File: src/rtl/corr_pkg.sv
// corr_pkg: shared types and constants for the correlation search sequencer.
//   state_t  - sequencer state encoding (also exported as a debug output)
//   coord_t  - candidate coordinate (COORD_W bits)
//   score_t  - correlation score (SCORE_W bits)
//   DEF_*    - default search window and timing constants
package corr_pkg;

  localparam int COORD_W = 13;
  localparam int SCORE_W = 32;
  localparam int CNT_W   = 16;
  localparam int POS_W   = 16;

  localparam int unsigned DEF_X_MIN        = 0;
  localparam int unsigned DEF_X_MAX        = 15;
  localparam int unsigned DEF_Y_MIN        = 0;
  localparam int unsigned DEF_Y_MAX        = 15;
  localparam int unsigned DEF_STEP         = 1;
  localparam int unsigned DEF_BUSY_TIMEOUT = 4;

  typedef logic [COORD_W-1:0] coord_t;
  typedef logic [SCORE_W-1:0] score_t;

  typedef enum logic [2:0] {
    S_IDLE      = 3'd0,
    S_ISSUE     = 3'd1,
    S_WAIT_BUSY = 3'd2,
    S_WAIT_DONE = 3'd3,
    S_SETTLE    = 3'd4,
    S_NEXT      = 3'd5,
    S_DONE      = 3'd6
  } state_t;

endpackage

File: src/rtl/corr_search_ctrl_if.sv
// corr_search_ctrl_if: link between the search sequencer (master) and the
// correlation score block (slave).
//   oControllerReady - sequencer is scanning; the score block may compute
//   oXstart/oYstart  - candidate start coordinate, stable while ready is high
//                      from ISSUE through SETTLE
//   iFinished        - score block idle/finished flag
//   iScore           - score for the last coordinate
//
// Handshake: the score block drops iFinished after it sees a new coordinate
// with oControllerReady high, raises it again when the score is computed, and
// registers iScore one edge after raising iFinished. A coordinate identical to
// the previous one does not restart the block, so iFinished never drops; the
// sequencer then relies on its busy timeout and the held score.
interface corr_search_ctrl_if;
  import corr_pkg::*;

  logic   oControllerReady;
  coord_t oXstart;
  coord_t oYstart;
  logic   iFinished;
  score_t iScore;

  modport master (
    output oControllerReady, oXstart, oYstart,
    input  iFinished, iScore
  );

  modport slave (
    input  oControllerReady, oXstart, oYstart,
    output iFinished, iScore
  );

endinterface

File: src/rtl/corr_best_tracker.sv
// corr_best_tracker: keeps the highest score seen in a scan and where it was.
//   clk_i, rst_ni      - clock, asynchronous active-low reset
//   clear_i            - start of a new scan: forget the previous best
//   valid_i            - score_i/x_i/y_i is a new candidate result
//   score_i, x_i, y_i  - candidate score and its coordinate
//   best_score_o, best_x_o, best_y_o - current best result
module corr_best_tracker
  import corr_pkg::*;
(
  input  logic   clk_i,
  input  logic   rst_ni,
  input  logic   clear_i,
  input  logic   valid_i,
  input  score_t score_i,
  input  coord_t x_i,
  input  coord_t y_i,
  output score_t best_score_o,
  output coord_t best_x_o,
  output coord_t best_y_o
);

  logic   best_valid_q, best_valid_d;
  score_t best_score_q, best_score_d;
  coord_t best_x_q, best_x_d;
  coord_t best_y_q, best_y_d;

  // The first candidate of a scan always loads, even with score 0. After that
  // only a strictly greater score wins, so ties keep the earlier raster position.
  always_comb begin
    best_valid_d = best_valid_q;
    best_score_d = best_score_q;
    best_x_d     = best_x_q;
    best_y_d     = best_y_q;
    if (clear_i) begin
      best_valid_d = 1'b0;
      best_score_d = '0;
      best_x_d     = '0;
      best_y_d     = '0;
    end else if (valid_i && (!best_valid_q || (score_i > best_score_q))) begin
      best_valid_d = 1'b1;
      best_score_d = score_i;
      best_x_d     = x_i;
      best_y_d     = y_i;
    end
  end

  always_ff @(posedge clk_i or negedge rst_ni) begin
    if (!rst_ni) begin
      best_valid_q <= 1'b0;
      best_score_q <= '0;
      best_x_q     <= '0;
      best_y_q     <= '0;
    end else begin
      best_valid_q <= best_valid_d;
      best_score_q <= best_score_d;
      best_x_q     <= best_x_d;
      best_y_q     <= best_y_d;
    end
  end

  assign best_score_o = best_score_q;
  assign best_x_o     = best_x_q;
  assign best_y_o     = best_y_q;

endmodule

File: src/rtl/corr_search_ctrl.sv
// corr_search_ctrl: steps the correlation start coordinate over a rectangular
// window in raster order (X fastest), collects one score per position from the
// score block and keeps the best one.
//   iCLK, iRST_N         - clock, asynchronous active-low reset
//   iStart               - scan request, honoured in IDLE or DONE
//   iAbort               - return to IDLE, results frozen; beats iStart
//   score_if             - coordinate/ready out, finished/score in
//   oBusy                - scan in progress
//   oDone                - one-cycle pulse on completing a scan
//   oBestScore/X/Y       - best result of the current or last scan
//   oPosCount            - positions evaluated in the current or last scan
//   oState               - sequencer state (debug)
module corr_search_ctrl
  import corr_pkg::*;
#(
  parameter int unsigned X_MIN        = DEF_X_MIN,
  parameter int unsigned X_MAX        = DEF_X_MAX,
  parameter int unsigned Y_MIN        = DEF_Y_MIN,
  parameter int unsigned Y_MAX        = DEF_Y_MAX,
  parameter int unsigned STEP         = DEF_STEP,
  parameter int unsigned BUSY_TIMEOUT = DEF_BUSY_TIMEOUT
) (
  input  logic                iCLK,
  input  logic                iRST_N,
  input  logic                iStart,
  input  logic                iAbort,
  corr_search_ctrl_if.master  score_if,
  output logic                oBusy,
  output logic                oDone,
  output score_t              oBestScore,
  output coord_t              oBestX,
  output coord_t              oBestY,
  output logic [POS_W-1:0]    oPosCount,
  output state_t              oState
);

  localparam coord_t X_MIN_C = COORD_W'(X_MIN);
  localparam coord_t Y_MIN_C = COORD_W'(Y_MIN);
  // One extra bit so that stepping past a limit near 8191 cannot wrap.
  localparam logic [COORD_W:0] X_MAX_W = (COORD_W+1)'(X_MAX);
  localparam logic [COORD_W:0] Y_MAX_W = (COORD_W+1)'(Y_MAX);
  localparam logic [COORD_W:0] STEP_W  = (COORD_W+1)'(STEP);
  localparam logic [CNT_W-1:0] TMO_C   = CNT_W'(BUSY_TIMEOUT);

  state_t            state_q, state_d;
  coord_t            x_q, x_d, y_q, y_d;
  logic [CNT_W-1:0]  cnt_q, cnt_d, cnt_inc;
  logic [POS_W-1:0]  pos_q, pos_d;
  logic              done_q, done_d;
  logic              start_scan, capture;
  logic [COORD_W:0]  x_step, y_step;

  assign x_step  = {1'b0, x_q} + STEP_W;
  assign y_step  = {1'b0, y_q} + STEP_W;
  assign cnt_inc = cnt_q + 1'b1;

  always_comb begin
    state_d    = state_q;
    x_d        = x_q;
    y_d        = y_q;
    cnt_d      = cnt_q;
    pos_d      = pos_q;
    done_d     = 1'b0;
    start_scan = 1'b0;
    capture    = 1'b0;
    if (iAbort) begin
      state_d = S_IDLE;
    end else begin
      unique case (state_q)
        S_IDLE, S_DONE: begin
          if (iStart) begin
            state_d    = S_ISSUE;
            x_d        = X_MIN_C;
            y_d        = Y_MIN_C;
            pos_d      = '0;
            start_scan = 1'b1;
          end
        end
        S_ISSUE: begin
          state_d = S_WAIT_BUSY;
          cnt_d   = '0;
        end
        S_WAIT_BUSY: begin
          // Finished never dropping means the score block kept its previous
          // result for this same coordinate; take it after the timeout.
          if (!score_if.iFinished) begin
            state_d = S_WAIT_DONE;
          end else begin
            cnt_d = cnt_inc;
            if (cnt_inc == TMO_C) state_d = S_SETTLE;
          end
        end
        S_WAIT_DONE: begin
          if (score_if.iFinished) state_d = S_SETTLE;
        end
        S_SETTLE: begin
          // The score block registers iScore on the edge entering SETTLE,
          // so the value sampled on the exit edge is the fresh one.
          pos_d   = pos_q + 1'b1;
          capture = 1'b1;
          state_d = S_NEXT;
        end
        S_NEXT: begin
          if (x_step <= X_MAX_W) begin
            x_d     = x_step[COORD_W-1:0];
            state_d = S_ISSUE;
          end else if (y_step <= Y_MAX_W) begin
            x_d     = X_MIN_C;
            y_d     = y_step[COORD_W-1:0];
            state_d = S_ISSUE;
          end else begin
            state_d = S_DONE;
            done_d  = 1'b1;
          end
        end
        default: state_d = S_IDLE;
      endcase
    end
  end

  always_ff @(posedge iCLK or negedge iRST_N) begin
    if (!iRST_N) begin
      state_q <= S_IDLE;
      x_q     <= '0;
      y_q     <= '0;
      cnt_q   <= '0;
      pos_q   <= '0;
      done_q  <= 1'b0;
    end else begin
      state_q <= state_d;
      x_q     <= x_d;
      y_q     <= y_d;
      cnt_q   <= cnt_d;
      pos_q   <= pos_d;
      done_q  <= done_d;
    end
  end

  corr_best_tracker u_best (
    .clk_i        (iCLK),
    .rst_ni       (iRST_N),
    .clear_i      (start_scan),
    .valid_i      (capture),
    .score_i      (score_if.iScore),
    .x_i          (x_q),
    .y_i          (y_q),
    .best_score_o (oBestScore),
    .best_x_o     (oBestX),
    .best_y_o     (oBestY)
  );

  assign score_if.oControllerReady = (state_q != S_IDLE) && (state_q != S_DONE);
  assign score_if.oXstart          = x_q;
  assign score_if.oYstart          = y_q;
  assign oBusy                     = score_if.oControllerReady;
  assign oDone                     = done_q;
  assign oPosCount                 = pos_q;
  assign oState                    = state_q;

endmodule
File: src/flat_wrapper.sv
// flat-port wrapper written by rule: the top's interface ports become plain ports
module corr_search_ctrl_flat import corr_pkg::*;
#(
  parameter int unsigned X_MIN        = DEF_X_MIN,
  parameter int unsigned X_MAX        = DEF_X_MAX,
  parameter int unsigned Y_MIN        = DEF_Y_MIN,
  parameter int unsigned Y_MAX        = DEF_Y_MAX,
  parameter int unsigned STEP         = DEF_STEP,
  parameter int unsigned BUSY_TIMEOUT = DEF_BUSY_TIMEOUT
)
  (iCLK, iRST_N, iStart, iAbort, oBusy, oDone, oBestScore, oBestX, oBestY, oPosCount, oState, score_if_oControllerReady, score_if_oXstart, score_if_oYstart, score_if_iFinished, score_if_iScore);
  corr_search_ctrl_if score_if_i ();
  input  logic iCLK;
  input  logic iRST_N;
  input  logic iStart;
  input  logic iAbort;
  output logic oBusy;
  output logic oDone;
  output score_t oBestScore;
  output coord_t oBestX;
  output coord_t oBestY;
  output logic [POS_W-1:0] oPosCount;
  output state_t oState;
  output wire logic [$bits(score_if_i.oControllerReady)-1:0] score_if_oControllerReady;
  output wire logic [$bits(score_if_i.oXstart)-1:0] score_if_oXstart;
  output wire logic [$bits(score_if_i.oYstart)-1:0] score_if_oYstart;
  input wire logic [$bits(score_if_i.iFinished)-1:0] score_if_iFinished;
  input wire logic [$bits(score_if_i.iScore)-1:0] score_if_iScore;
  assign score_if_oControllerReady = score_if_i.oControllerReady;
  assign score_if_oXstart = score_if_i.oXstart;
  assign score_if_oYstart = score_if_i.oYstart;
  assign score_if_i.iFinished = score_if_iFinished;
  assign score_if_i.iScore = score_if_iScore;
  corr_search_ctrl #(.X_MIN(X_MIN), .X_MAX(X_MAX), .Y_MIN(Y_MIN), .Y_MAX(Y_MAX), .STEP(STEP), .BUSY_TIMEOUT(BUSY_TIMEOUT)) u_core (.iCLK(iCLK), .iRST_N(iRST_N), .iStart(iStart), .iAbort(iAbort), .score_if(score_if_i), .oBusy(oBusy), .oDone(oDone), .oBestScore(oBestScore), .oBestX(oBestX), .oBestY(oBestY), .oPosCount(oPosCount), .oState(oState));
endmodule
File: config.mk
export PLATFORM = asap7
export DESIGN_NAME = corr_search_ctrl_flat
export DESIGN_NICKNAME = d
export VERILOG_FILES = /design/src/rtl/corr_pkg.sv /design/src/rtl/corr_search_ctrl_if.sv /design/src/rtl/corr_best_tracker.sv /design/src/rtl/corr_search_ctrl.sv /design/src/flat_wrapper.sv
export SDC_FILE = /design/constraint.sdc
export NUM_CORES = 1
export LEC_CHECK = 0
export BUFFER_PORTS_ARGS = -buffer_cell BUFx2_ASAP7_75t_R
export CAP_MARGIN = 40
export CORE_MARGIN = 1
export CORE_UTILIZATION = 57
export CORNER = TC
export CTS_CLUSTER_SIZE = 14
export DETAILED_ROUTE_END_ITERATION = 8
export GPL_TIMING_DRIVEN = 0
export PLACE_DENSITY = 0.93
export SETUP_SLACK_MARGIN = 30.0
export SLEW_MARGIN = 40
export SYNTH_ARGS = -nofsm -noshare
export SYNTH_HDL_FRONTEND = slang
export SYNTH_HIERARCHICAL = 1
export SYNTH_MINIMUM_KEEP_SIZE = 0
export SYNTH_SLANG_ARGS = --single-unit
File: constraint.sdc
# times in ps, capacitances in fF
create_clock -name iCLK -period 515 [get_ports iCLK]
set_clock_uncertainty 5 [all_clocks]
set_input_delay 0 -clock iCLK [delete_from_list [all_inputs] [get_ports iCLK]]
set_output_delay 0 -clock iCLK [all_outputs]
set_load 1 [all_outputs]
==> results of run 1 <==
==> worst max-delay path, cell delays in order, from the launching register on <==
cell	delay, ps
DFFASRHQNx1	61
BUFx2	37
XOR2x2	41
OR2x2	18
BUFx2	22
OR3x1	34
INVx1	23
BUFx2	31
INVx1	22
BUFx2	36
BUFx2	37
AO221x1	37
BUFx2	19
OA21x2	22
==> flip-flops by register name, summed over array words and instances (netlist names) <==
register and cells:
u_core/score_if.oYstart 13, u_core/u_best/best_valid_q 1, u_core/oState 3, u_core/cnt_q 16, u_core/oDone 1, u_core/u_best/best_x_o 13
u_core/score_if.oXstart 4, u_core/u_best/best_score_o 32, u_core/u_best/best_y_o 13, u_core/oPosCount 16
==> routing by layer <==
layer  GRT usage [%]  vias up  wire length [um]
M7                 0        -                 0
M5              3.56        0                91
M6                 0        0                 0
M2              27.4     4607               762
M1                 -     3199                 -
M4              2.52       92               320
M3              24.0      822              1200
==> final timing paths <==
path,start,to,slack (ps),cells past startpoint
worst max-delay path,u_core/oState[1]$_DFFE_PN0P_,u_core/u_best/best_score_o[18]$_DFFE_PN0P_,50,13
worst min-delay path,score_if_iScore[31],u_core/u_best/best_score_o[31]$_DFFE_PN0P_,4,5
max in group asynchronous,iRST_N,u_core/u_best/best_score_o[0]$_DFFE_PN0P_,380,8
worst max register to register,u_core/oState[1]$_DFFE_PN0P_,u_core/u_best/best_score_o[18]$_DFFE_PN0P_,50,13
worst min register to register,u_core/score_if.oXstart[3]$_DFFE_PN0P_,u_core/score_if.oXstart[3]$_DFFE_PN0P_,57,1
min in group asynchronous,iRST_N,u_core/u_best/best_y_o[12]$_DFFE_PN0P_,13,6
==> per-stage QoR <==
| step | std cells | setup WS [ps] | utilization (%) | cell area (um2) | hold WS (ps) |
|---|---|---|---|---|---|
| 6_report | 1231 | 50.0 | 74.5 | 133 | 3.63 |
| 5_1_grt | 1231 | 32.3 | 74.5 | 133 | 0.0350 |
| 4_1_cts | 1229 | 55.8 | 74.4 | 133 | 0.0404 |
| 3_5_place_dp | 1117 | 80.6 | 69.2 | 124 | 0.165 |
| 3_3_place_gp | 1114 | 83.6 | 68.6 | 122 | 44.8 |
| 2_1_floorplan | 883 | 124 | - | 110 | -26.2 |
==> placed cells by master, fill, tap and decap left out, drive strengths merged, types with 23 or more instances in the layout <==
cell and instances:
OA21 79, BUF 308, AO21 32, TIEHI 112, OAI21 25, OR3 23, NOR2 77, INV 119
AO221 60, DFFASRHQN 112
==> power groups by stage <==
stage / sequential (mW) / combinational, mW / clock, mW
final: 0.421 / 0.640 / 0.139
after detailed placement: 0.425 / 0.616 / 0
after global placement: 0.424 / 0.604 / 0
after CTS: 0.418 / 0.634 / 0.140
after global routing: 0.427 / 0.668 / 0.147
after floorplan: 0.412 / 0.478 / 0
==> logic make-up (layout without fill, tap and decap cells) <==
logic type / after synthesis / after routing / share of synthesized area (%)
other: 3 / 130 / 0.126
flip-flops: 112 / 112 / 40.7
AO/OA/AOI/OAI: 231 / 231 / 26.1
AND/OR/NAND/NOR: 194 / 194 / 17.3
buffers and inverters: 180 / 430 / 10.3
adder cells (fa/ha/maj): 4 / 4 / 0.503
XOR/XNOR: 32 / 32 / 5.06
==> area by class of cell <==
cell class,instances,area [um2],share of cell area (%)
Multi-Input combinational cell,461,51.0,38.4
Sequential cell,112,42.5,31.9
Timing Repair Buffer,234,18.0,13.5
Tie cell,130,5.69,4.27
Buffer,65,5.66,4.25
Inverter,115,5.06,3.80
Tap cell,98,2.86,2.15
Clock inverter,7,1.41,1.06
Clock buffer,9,0.919,0.690
==> what timing repair did <==
action                                 4_1_cts  5_1_grt
setup buffers                                0        0
setup endpoints to repair                    0        0
hold buffers                                96        2
endpoints found under the hold margin      157        2
==> summary.md, run 1 <==
| Metric | Value |
|---|---|
| Worst-path fanout max | `10` |
| Maximum VDD drop | `0.00279 V` |
| Full die area | `241 um2` |
| Routability cong. | `0.580` |
| Total I/O pin count | `143` |
| Kind of end point of the critical path | `register` |
| Leak pwr | `99.5 nW` |
| Clk slew on worst S/H paths | `34 ps` |
| Core Rows | `49` |
| Synth Warn # | `34` |
| Logic pwr share | `53.3%` |
| Final Max Tran Viols | `0` |
| Max_slew headroom | `68.8%` |
| Synth top area share | `40.7%` |
| Top FF cell, synth | `DFFASRHQNx1` |
| Max Cap Viol | `0` |
| Clk pwr share | `11.6%` |
| Average wire per standard cell | `1.93 um` |
| Required time worst endpoint | `563 ps` |
| Port Buffer Count | `133` |
| CTS Buf Count | `9` |
| Async S/R FF share, synth | `100%` |
| Via density | `7.08` |
| Register bit total from synthesis | `112` |
| GRT overflow | `0` |
| First-pass GRT wire length | `3750 um` |
| Sw Share | `40.8%` |
| Actual slew at the worst max-slew pin | `99.8 ps` |
| Outcome | `complete, no violations` |
| Die H | `15.5 um` |
| Syn avg cell area | `0.138 um2` |
| CTS H-tree depth | `3` |
| Sequential area share after synthesis | `40.7%` |
| GRT Resource Usage Total | `11.7%` |
| CTS tree | `built` |
| Filler cell count | `776` |
| Tot Pwr | `1.20 mW` |
| Core Box Area | `179 um2` |
| Iter 0 DRT Violations | `423` |
| Synth cell types | `42` |
| Final Setup Violations | `0` |
| Root Driver | `BUFx4` |
| Largest net degree at the start of global routing | `43` |
| Chip width | `15.5 um` |
| Post_cts resized | `0` |
| Nets | `1,165` |
| Critical path startpoint category | `register` |
| Layout area overhead | `27.5%` |
| Clk buf depth | `2` |
| Via count | `8,720` |
| CTS sink cnt | `112` |
| Synth Cell Area | `104 um2` |
| Worst-skew pair later-pin latency | `70 ps` |
| WL final | `2380 um` |
| CP Data Arrival Time | `513 ps` |
| Peak Freq | `2150 MHz` |
| Seq pwr share | `35.1%` |
| DP HPWL | `1660 um` |
| Initial core utilization | `58.4%` |
| Syn Inst Count | `756` |
| Fin crit period | `465 ps` |
| Crit share post-route | `90.3%` |
| Largest area contributor in the netlist | `DFFASRHQNx1` |
| Area contributors post-synth | `DFFASRHQNx1, AO221x1, OA21x2` |
| DR pass1 iterations | `5` |
| Share of layout cells above drive strength 1 | `40.9%` |
| Pint | `710 uW` |
| Unrepaired setup endpoints after global routing | `false` |
| Most numerous cell in the Yosys netlist | `INVx1` |
| Critical path class | `reg2reg` |
| Net switching power | `490 uW` |
| Final TNS setup | `0 ps` |
| Diode count | `0` |
| Number of global-route vias before repair | `7,774` |
| Final Hold Fails | `0` |
| HP Class | `in2reg` |
| Drt drc | `0` |
| DRT antenna net count | `0` |
| Synth top cells by count | `INVx1, DFFASRHQNx1, OA21x2` |
| Power per cell area | `9020 mW/mm2` |
(Power assumes the default switching activity.)
==> run 2, diff against run 1 <==
--- a/config.mk
+++ b/config.mk
@@ -13,6 +13,7 @@
 export CTS_CLUSTER_SIZE = 14
 export DETAILED_ROUTE_END_ITERATION = 8
 export GPL_TIMING_DRIVEN = 0
+export MAX_ROUTING_LAYER = M5
 export PLACE_DENSITY = 0.93
 export SETUP_SLACK_MARGIN = 30.0
 export SLEW_MARGIN = 40
==> run 2 against run 1 <==
  * Utilization is the same
  * Wire length up 0.25%
  * Die area unchanged
  * Via count rose by 0.13%
  * Combinational power about the same
  * Sequential cell count unchanged
  * First-iteration DRC count is 15% lower
  * Sequential power about the same
  * Critical endpoint unchanged
==> summary.md, run 2 (same netlist as run 1, synthesis figures left out) <==
| Metric | Value |
|---|---|
| Outcome | `complete, no violations (unchanged)` |
| Routability cong. | `0.631 (was 0.580)` |
| Layout area overhead | `27.5% (unchanged)` |
| Diode count | `0 (unchanged)` |
| Number of flip-flops in the largest register | `32 (unchanged)` |
| CTS sink cnt | `112 (unchanged)` |
| Hold Path Depth | `5 (unchanged)` |
| Required time worst endpoint | `564 ps (was 563 ps)` |
| Core Box Area | `179 um2 (unchanged)` |
| Final TNS setup | `0 ps (unchanged)` |
| Final WS setup | `49.3 ps (was 50.0 ps)` |
| Leak pwr | `99.5 nW (unchanged)` |
| WL final | `2380 um (about the same)` |
| Worst path bufs/invs | `8 (unchanged)` |
| Initial core utilization | `58.4% (unchanged)` |
| Root Driver | `BUFx4 (unchanged)` |
| Kind of end point of the critical path | `register (unchanged)` |
| Die H | `15.5 um (unchanged)` |
| Hold Path End | `u_core/u_best/best_score_o[31]$_DFFE_PN0P_ (unchanged)` |
| DP HPWL | `1660 um (unchanged)` |
| Most common cell on crit path | `BUFx2 (unchanged)` |
| Largest net degree at the start of global routing | `43 (unchanged)` |
| First-pass GRT wire length | `3760 um (was 3750 um)` |
| Core Rows | `49 (unchanged)` |
| Iter 0 DRT Violations | `361 (was 423)` |
| CP Data Arrival Time | `514 ps (was 513 ps)` |
| Peak Freq | `2150 MHz (about the same)` |
| Chip width | `15.5 um (unchanged)` |
| Final Setup Violations | `0 (unchanged)` |
| Maximum VDD drop | `0.00280 V (was 0.00279 V)` |
| M2 wire length | `800 um (was 762 um)` |
| Power per cell area | `9030 mW/mm2 (was 9020 mW/mm2)` |
| Most common cell after layout, fill and taps aside | `BUFx2 (unchanged)` |
| Actual slew at the worst max-slew pin | `99.7 ps (was 99.8 ps)` |
| Max Cap Viol | `0 (unchanged)` |
| Unrepaired setup endpoints after global routing | `false (unchanged)` |
| DR pass1 iterations | `5 (unchanged)` |
| Share of layout cells above drive strength 1 | `40.9% (unchanged)` |
| Slowest-stage cell, CP | `DFFASRHQNx1 (unchanged)` |
| Post_cts resized | `0 (unchanged)` |
| Tot Pwr | `1.20 mW (about the same)` |
| Total setup buffers inserted after CTS | `0 (unchanged)` |
| Worst-path fanout max | `10 (unchanged)` |
| Nets | `1,165 (unchanged)` |
| Fin crit period | `466 ps (was 465 ps)` |
| Final Max Tran Viols | `0 (unchanged)` |
| Critical Path, Cell by Cell | `BUFx2 -> XOR2x2 -> OR2x2 -> BUFx2 -> OR3x1 -> INVx1 -> BUFx2 -> INVx1 -> BUFx2 -> BUFx2 -> AO221x1 -> BUFx2 -> OA21x2 (unchanged)` |
| Clk buf depth | `2 (unchanged)` |
| Via count | `8,731 (was 8,720)` |
| M3 WL post-DR | `1210 um (was 1200 um)` |
| Via density | `7.09 (was 7.08)` |
| Final Hold Fails | `0 (unchanged)` |
| R2R Path Start | `u_core/oState[1]$_DFFE_PN0P_ (unchanged)` |
| Crit path max-delay family | `buffers and inverters (unchanged)` |
| Hold path start | `score_if_iScore[31] (unchanged)` |
| Clk slew on worst S/H paths | `34 ps (about the same)` |
| Design Area, Final | `133 um2 (unchanged)` |
| Flop-to-flop setup slack | `49 ps (was 50 ps)` |
| Worst-skew pair later-pin latency | `70 ps (about the same)` |
| CTS Buf Count | `9 (unchanged)` |
| Critical path startpoint category | `register (unchanged)` |
| Full die area | `241 um2 (unchanged)` |
| Crit Reg-Reg Endpoint | `u_core/u_best/best_score_o[18]$_DFFE_PN0P_ (unchanged)` |
| M4 WL | `288 um (was 320 um)` |
| Area after DPL | `124 um2 (unchanged)` |
| GRT Resource Usage Total | `15.3% (was 11.7%)` |
| Crit share post-route | `90.4% (was 90.3%)` |
| Critical Path Max Stage Delay | `61 ps (about the same)` |
| Critical path class | `reg2reg (unchanged)` |
| CTS H-tree depth | `3 (unchanged)` |
| HP Class | `in2reg (unchanged)` |
| Filler cell count | `776 (unchanged)` |
| Total I/O pin count | `143 (unchanged)` |
| GRT overflow | `0 (unchanged)` |
| CTS tree | `built (unchanged)` |
| Port Buffer Count | `133 (unchanged)` |
| Most frequent cells in the layout | `BUFx2, INVx1, DFFASRHQNx1, TIEHIx1, OA21x2 (unchanged)` |
| DRT antenna net count | `0 (unchanged)` |
| Max_slew headroom | `68.9% (was 68.8%)` |
| Number of global-route vias before repair | `7,757 (was 7,774)` |
| Average wire per standard cell | `1.93 um (about the same)` |
| R2R cell count | `13 (unchanged)` |
| WHS | `4.27 ps (was 3.63 ps)` |
| Drt drc | `0 (unchanged)` |
| Dpl ws | `80.5 ps (was 80.6 ps)` |
## run 2: worst max path at each step
stage / startpoint / slack [ps] / end / depth (start not counted)
after floorplan: u_core/oState[1]$_DFFE_PN0P_ / 124 / u_core/u_best/best_score_o[18]$_DFFE_PN0P_ / 12
after global placement: u_core/oState[1]$_DFFE_PN0P_ / 83 / u_core/u_best/best_score_o[24]$_DFFE_PN0P_ / 12
after detailed placement: u_core/oState[1]$_DFFE_PN0P_ / 80 / u_core/u_best/best_score_o[18]$_DFFE_PN0P_ / 12
after CTS: u_core/oState[1]$_DFFE_PN0P_ / 56 / u_core/u_best/best_score_o[20]$_DFFE_PN0P_ / 13
after global routing: u_core/oState[1]$_DFFE_PN0P_ / 33 / u_core/u_best/best_score_o[23]$_DFFE_PN0P_ / 13
final: u_core/oState[1]$_DFFE_PN0P_ / 49 / u_core/u_best/best_score_o[18]$_DFFE_PN0P_ / 13
## run 2: what timing repair did
action,in CTS,in global routing
setup endpoints to repair,0,0
hold endpoints to repair,157,2
hold buffers,96,2
## run 2: per-stage QoR
step,util [%],cells
5_1_grt,74.5,1231
4_1_cts,74.4,1229
3_3_place_gp,68.6,1114
6_report,74.5,1231
2_1_floorplan,-,883
3_5_place_dp,69.2,1117
## run 2: final cells by class
cell class / count / area [um2] / share of cell area [%]
sequential: 112 / 42.5 / 31.9
tie: 130 / 5.69 / 4.27
clock buffer: 9 / 0.919 / 0.690
multi-input combinational: 461 / 51.0 / 38.4
buffer: 65 / 5.66 / 4.25
tap: 98 / 2.86 / 2.15
timing repair buffer: 234 / 18.0 / 13.5
inverter: 115 / 5.06 / 3.80
clock inverter: 7 / 1.41 / 1.06
## run 2: power by group
part / switching (mW) / internal (mW) / total [mW] / leakage (nW)
clock: 0.0979 / 0.0416 / 0.139 / 2.04
combinational: 0.294 / 0.346 / 0.641 / 80.0
sequential: 0.0989 / 0.322 / 0.421 / 17.4
total: 0.491 / 0.710 / 1.20 / 99.5
## run 2: worst register-to-register path, stage by stage, from the launching register on
cell	delay (ps)
DFFASRHQNx1	61
BUFx2	36
XOR2x2	44
OR2x2	18
BUFx2	22
OR3x1	34
INVx1	23
BUFx2	32
INVx1	24
BUFx2	36
BUFx2	38
AO221x1	37
BUFx2	19
OA21x2	22
## run 2: per-layer routing
layer  vias to the layer above  track usage [%]  part of all wire [%]
M7                           -                -                     0
M6                           0                -                     0
M5                           0             3.53                   3.6
M4                          98             1.96                    12
M3                         797             24.1                    51
M2                        4635             27.8                    34
M1                        3201                -                     -
==> run 3, diff against run 2 <==
--- a/config.mk
+++ b/config.mk
@@ -7,6 +7,7 @@
 export LEC_CHECK = 0
 export BUFFER_PORTS_ARGS = -buffer_cell BUFx2_ASAP7_75t_R
 export CAP_MARGIN = 40
+export CORE_ASPECT_RATIO = 1.5
 export CORE_MARGIN = 1
 export CORE_UTILIZATION = 57
 export CORNER = TC
==> run 3 against run 2 <==
  * Register-to-register slack better by 25 ps
  * Cell count up 0.16%
  * Critical path depth down 1
  * Non-clock buffer count down 21
  * Maximum frequency up 5.7%
  * Die area up 0.46%
  * Sequential power about the same
  * Final area down 1.1%
  * Utilization down 1.9 points
  * Setup slack better by 25 ps
  * Clock power about the same
  * Global-route usage about the same
  * Critical path type unchanged
==> summary.md, run 3 (same netlist as run 1, synthesis figures left out) <==
| Metric | Value |
|---|---|
| Die H | `18.6 um (was 15.5 um)` |
| Critical path startpoint category | `register (unchanged)` |
| CTS Buf Count | `9 (unchanged)` |
| Core Rows | `61 (was 49)` |
| Placed cell count | `1,140 (was 1,117)` |
| Kind of end point of the critical path | `register (unchanged)` |
| CTS tree | `built (unchanged)` |
| CP Data Arrival Time | `487 ps (was 514 ps)` |
| Max Cap Viol | `0 (unchanged)` |
| Largest net degree at the start of global routing | `46 (was 43)` |
| Dpl ws | `83.6 ps (was 80.5 ps)` |
| Actual slew at the worst max-slew pin | `135 ps (was 99.7 ps)` |
| Worst-skew pair later-pin latency | `70 ps (about the same)` |
| Net switching power | `476 uW (was 491 uW)` |
| Via density | `6.85 (was 7.09)` |
| Nets | `1,144 (was 1,165)` |
| Most frequent cells in the layout | `BUFx2, INVx1, DFFASRHQNx1, TIEHIx1, OA21x2 (unchanged)` |
| Root Driver | `BUFx4 (unchanged)` |
| Most common cell after layout, fill and taps aside | `BUFx2 (unchanged)` |
| DR pass1 iterations | `4 (was 5)` |
| Final WS setup | `74.3 ps (was 49.3 ps)` |
| Critical path class | `reg2reg (unchanged)` |
| Sw Share | `39.9% (was 40.9%)` |
| Share of layout cells above drive strength 1 | `39.7% (was 40.9%)` |
| DP HPWL | `1730 um (was 1660 um)` |
| Final Max Tran Viols | `0 (unchanged)` |
| Total I/O pin count | `143 (unchanged)` |
| Maximum VDD drop | `0.00465 V (was 0.00280 V)` |
| Finished Layout Cells | `1,233 (was 1,231)` |
| Final TNS setup | `0 ps (unchanged)` |
| Power per cell area | `9060 mW/mm2 (was 9030 mW/mm2)` |
| Chip width | `13.0 um (was 15.5 um)` |
| Core Box Area | `181 um2 (was 179 um2)` |
| Unrepaired setup endpoints after global routing | `false (unchanged)` |
| Pint | `716 uW (was 710 uW)` |
| Iter 0 DRT Violations | `202 (was 361)` |
| Required time worst endpoint | `561 ps (was 564 ps)` |
| Number of global-route vias before repair | `7,864 (was 7,757)` |
| Final Hold Fails | `0 (unchanged)` |
| Final Setup Violations | `0 (unchanged)` |
| Slowest-stage cell, CP | `DFFASRHQNx1 (unchanged)` |
| Most common cell on crit path | `BUFx2 (unchanged)` |
| First-pass GRT wire length | `3720 um (was 3760 um)` |
| Drt drc | `0 (unchanged)` |
| Peak Freq | `2270 MHz (was 2150 MHz)` |
| Via count | `8,442 (was 8,731)` |
| Leak pwr | `96.5 nW (was 99.5 nW)` |
| CTS sink cnt | `112 (unchanged)` |
| Average wire per standard cell | `1.91 um (was 1.93 um)` |
| Critical Path, Cell by Cell | `BUFx2 -> XOR2x2 -> OR2x2 -> BUFx2 -> OR3x1 -> INVx1 -> BUFx2 -> INVx1 -> BUFx2 -> BUFx2 -> AO221x1 -> OA21x2 (was BUFx2 -> XOR2x2 -> OR2x2 -> BUFx2 -> OR3x1 -> INVx1 -> BUFx2 -> INVx1 -> BUFx2 -> BUFx2 -> AO221x1 -> BUFx2 -> OA21x2)` |
| WL final | `2360 um (was 2380 um)` |
| Diode count | `0 (unchanged)` |
| CTS H-tree depth | `3 (unchanged)` |
| Critical Path Max Stage Delay | `59 ps (was 61 ps)` |
| Clk buf depth | `2 (unchanged)` |
| Fin crit period | `441 ps (was 466 ps)` |
| Logic pwr share | `53.1% (was 53.3%)` |
| Crit share post-route | `85.6% (was 90.4%)` |
| Outcome | `complete, no violations (unchanged)` |
| Full die area | `242 um2 (was 241 um2)` |
| HP Class | `in2reg (unchanged)` |
| Clk slew on worst S/H paths | `35 ps (was 34 ps)` |
| Port Buffer Count | `133 (unchanged)` |
| Layout area overhead | `26.1% (was 27.5%)` |
| Number of flip-flops in the largest register | `32 (unchanged)` |
| Total setup buffers inserted after CTS | `0 (unchanged)` |
| Initial core utilization | `57.5% (was 58.4%)` |
| Seq pwr share | `35.3% (was 35.1%)` |
| Worst-path fanout max | `10 (unchanged)` |
| Clk pwr share | `11.6% (about the same)` |
| DRT antenna net count | `0 (unchanged)` |
| Routability cong. | `0.591 (was 0.631)` |
| GRT overflow | `0 (unchanged)` |
| GRT Resource Usage Total | `15.3% (about the same)` |
| Max_slew headroom | `57.9% (was 68.9%)` |
-- run 3: changes by cell type in the layout (fill, tap and decap cells not counted) --
cell	before	now
BUFx10	0	1
INVx5	1	0
BUFx16f	2	0
BUFx2	284	265
CKINVDCx5p33	0	1
CKINVDCx6p67	3	0
BUFx24	1	2
BUFx8	0	1
INVx4	3	2
-- run 3: path summary, 6_finish.rpt --
kind	startpoint	slack, ps	to	depth (start not counted)
worst max-delay path	u_core/oState[1]$_DFFE_PN0P_	74	u_core/u_best/best_score_o[25]$_DFFE_PN0P_	12
worst min-delay path	score_if_iScore[22]	2	u_core/u_best/best_score_o[22]$_DFFE_PN0P_	5
worst max register to register	u_core/oState[1]$_DFFE_PN0P_	74	u_core/u_best/best_score_o[25]$_DFFE_PN0P_	12
worst min register to register	u_core/score_if.oYstart[11]$_DFFE_PN0P_	57	u_core/score_if.oYstart[11]$_DFFE_PN0P_	1
max in group asynchronous	iRST_N	385	u_core/score_if.oYstart[11]$_DFFE_PN0P_	6
min in group asynchronous	iRST_N	7	u_core/u_best/best_x_o[11]$_DFFE_PN0P_	5
-- run 3: metrics by stage --
stage	total power [mW]	util [%]	hold slack [ps]	area [um2]
after floorplan	0.889	-	-26.2	110
after global placement	1.03	67.9	44.9	123
after detailed placement	1.04	68.4	4.61	124
after CTS	1.19	72.4	0.419	131
after global routing	1.23	72.5	0.376	132
final	1.19	72.5	1.98	132
-- run 3: metal layers --
metal / global-route usage [%] / vias up / wire [um]
M4: 2.61 / 93 / 229
M5: 3.23 / 0 / 84
M2: 23.8 / 4610 / 722
M6: - / 0 / 0
M1: - / 3157 / -
M3: 26.9 / 582 / 1320
M7: - / - / 0
-- run 3: what timing repair did --
| item | CTS | global route |
|---|---|---|
| hold buffers | 74 | 4 |
| resized for setup | 0 | 0 |
| hold endpoints to repair | 155 | 4 |
-- run 3: power groups by stage --
stage          clock network, mW  registers, mW  logic [mW]
3_5_place_dp                   0          0.426       0.617
5_1_grt                    0.145          0.427       0.661
6_report                   0.138          0.421       0.634
4_1_cts                    0.138          0.420       0.629
2_1_floorplan                  0          0.412       0.478
3_3_place_gp                   0          0.425       0.605
-- run 3: worst max-delay path, delay by kind of cell, from the launching register on --
| kind | cells | cell delay [ps] |
|---|---|---|
| simple gates | 2 | 52 |
| flops | 1 | 59 |
| compound gates | 2 | 57 |
| xor+xnor | 1 | 41 |
| buf+inv | 7 | 205 |
-- run 3: final cells by class --
| class | count | area (um2) |
|---|---|---|
| multi-input combinational | 461 | 51.0 |
| fill | 874 | 49.8 |
| sequential | 112 | 42.5 |
| timing repair buffer | 213 | 16.3 |
| tie | 130 | 5.69 |
| buffer | 65 | 5.66 |
| inverter | 115 | 5.06 |
| tap | 122 | 3.56 |
| clock buffer | 12 | 1.37 |
| clock inverter | 3 | 0.496 |
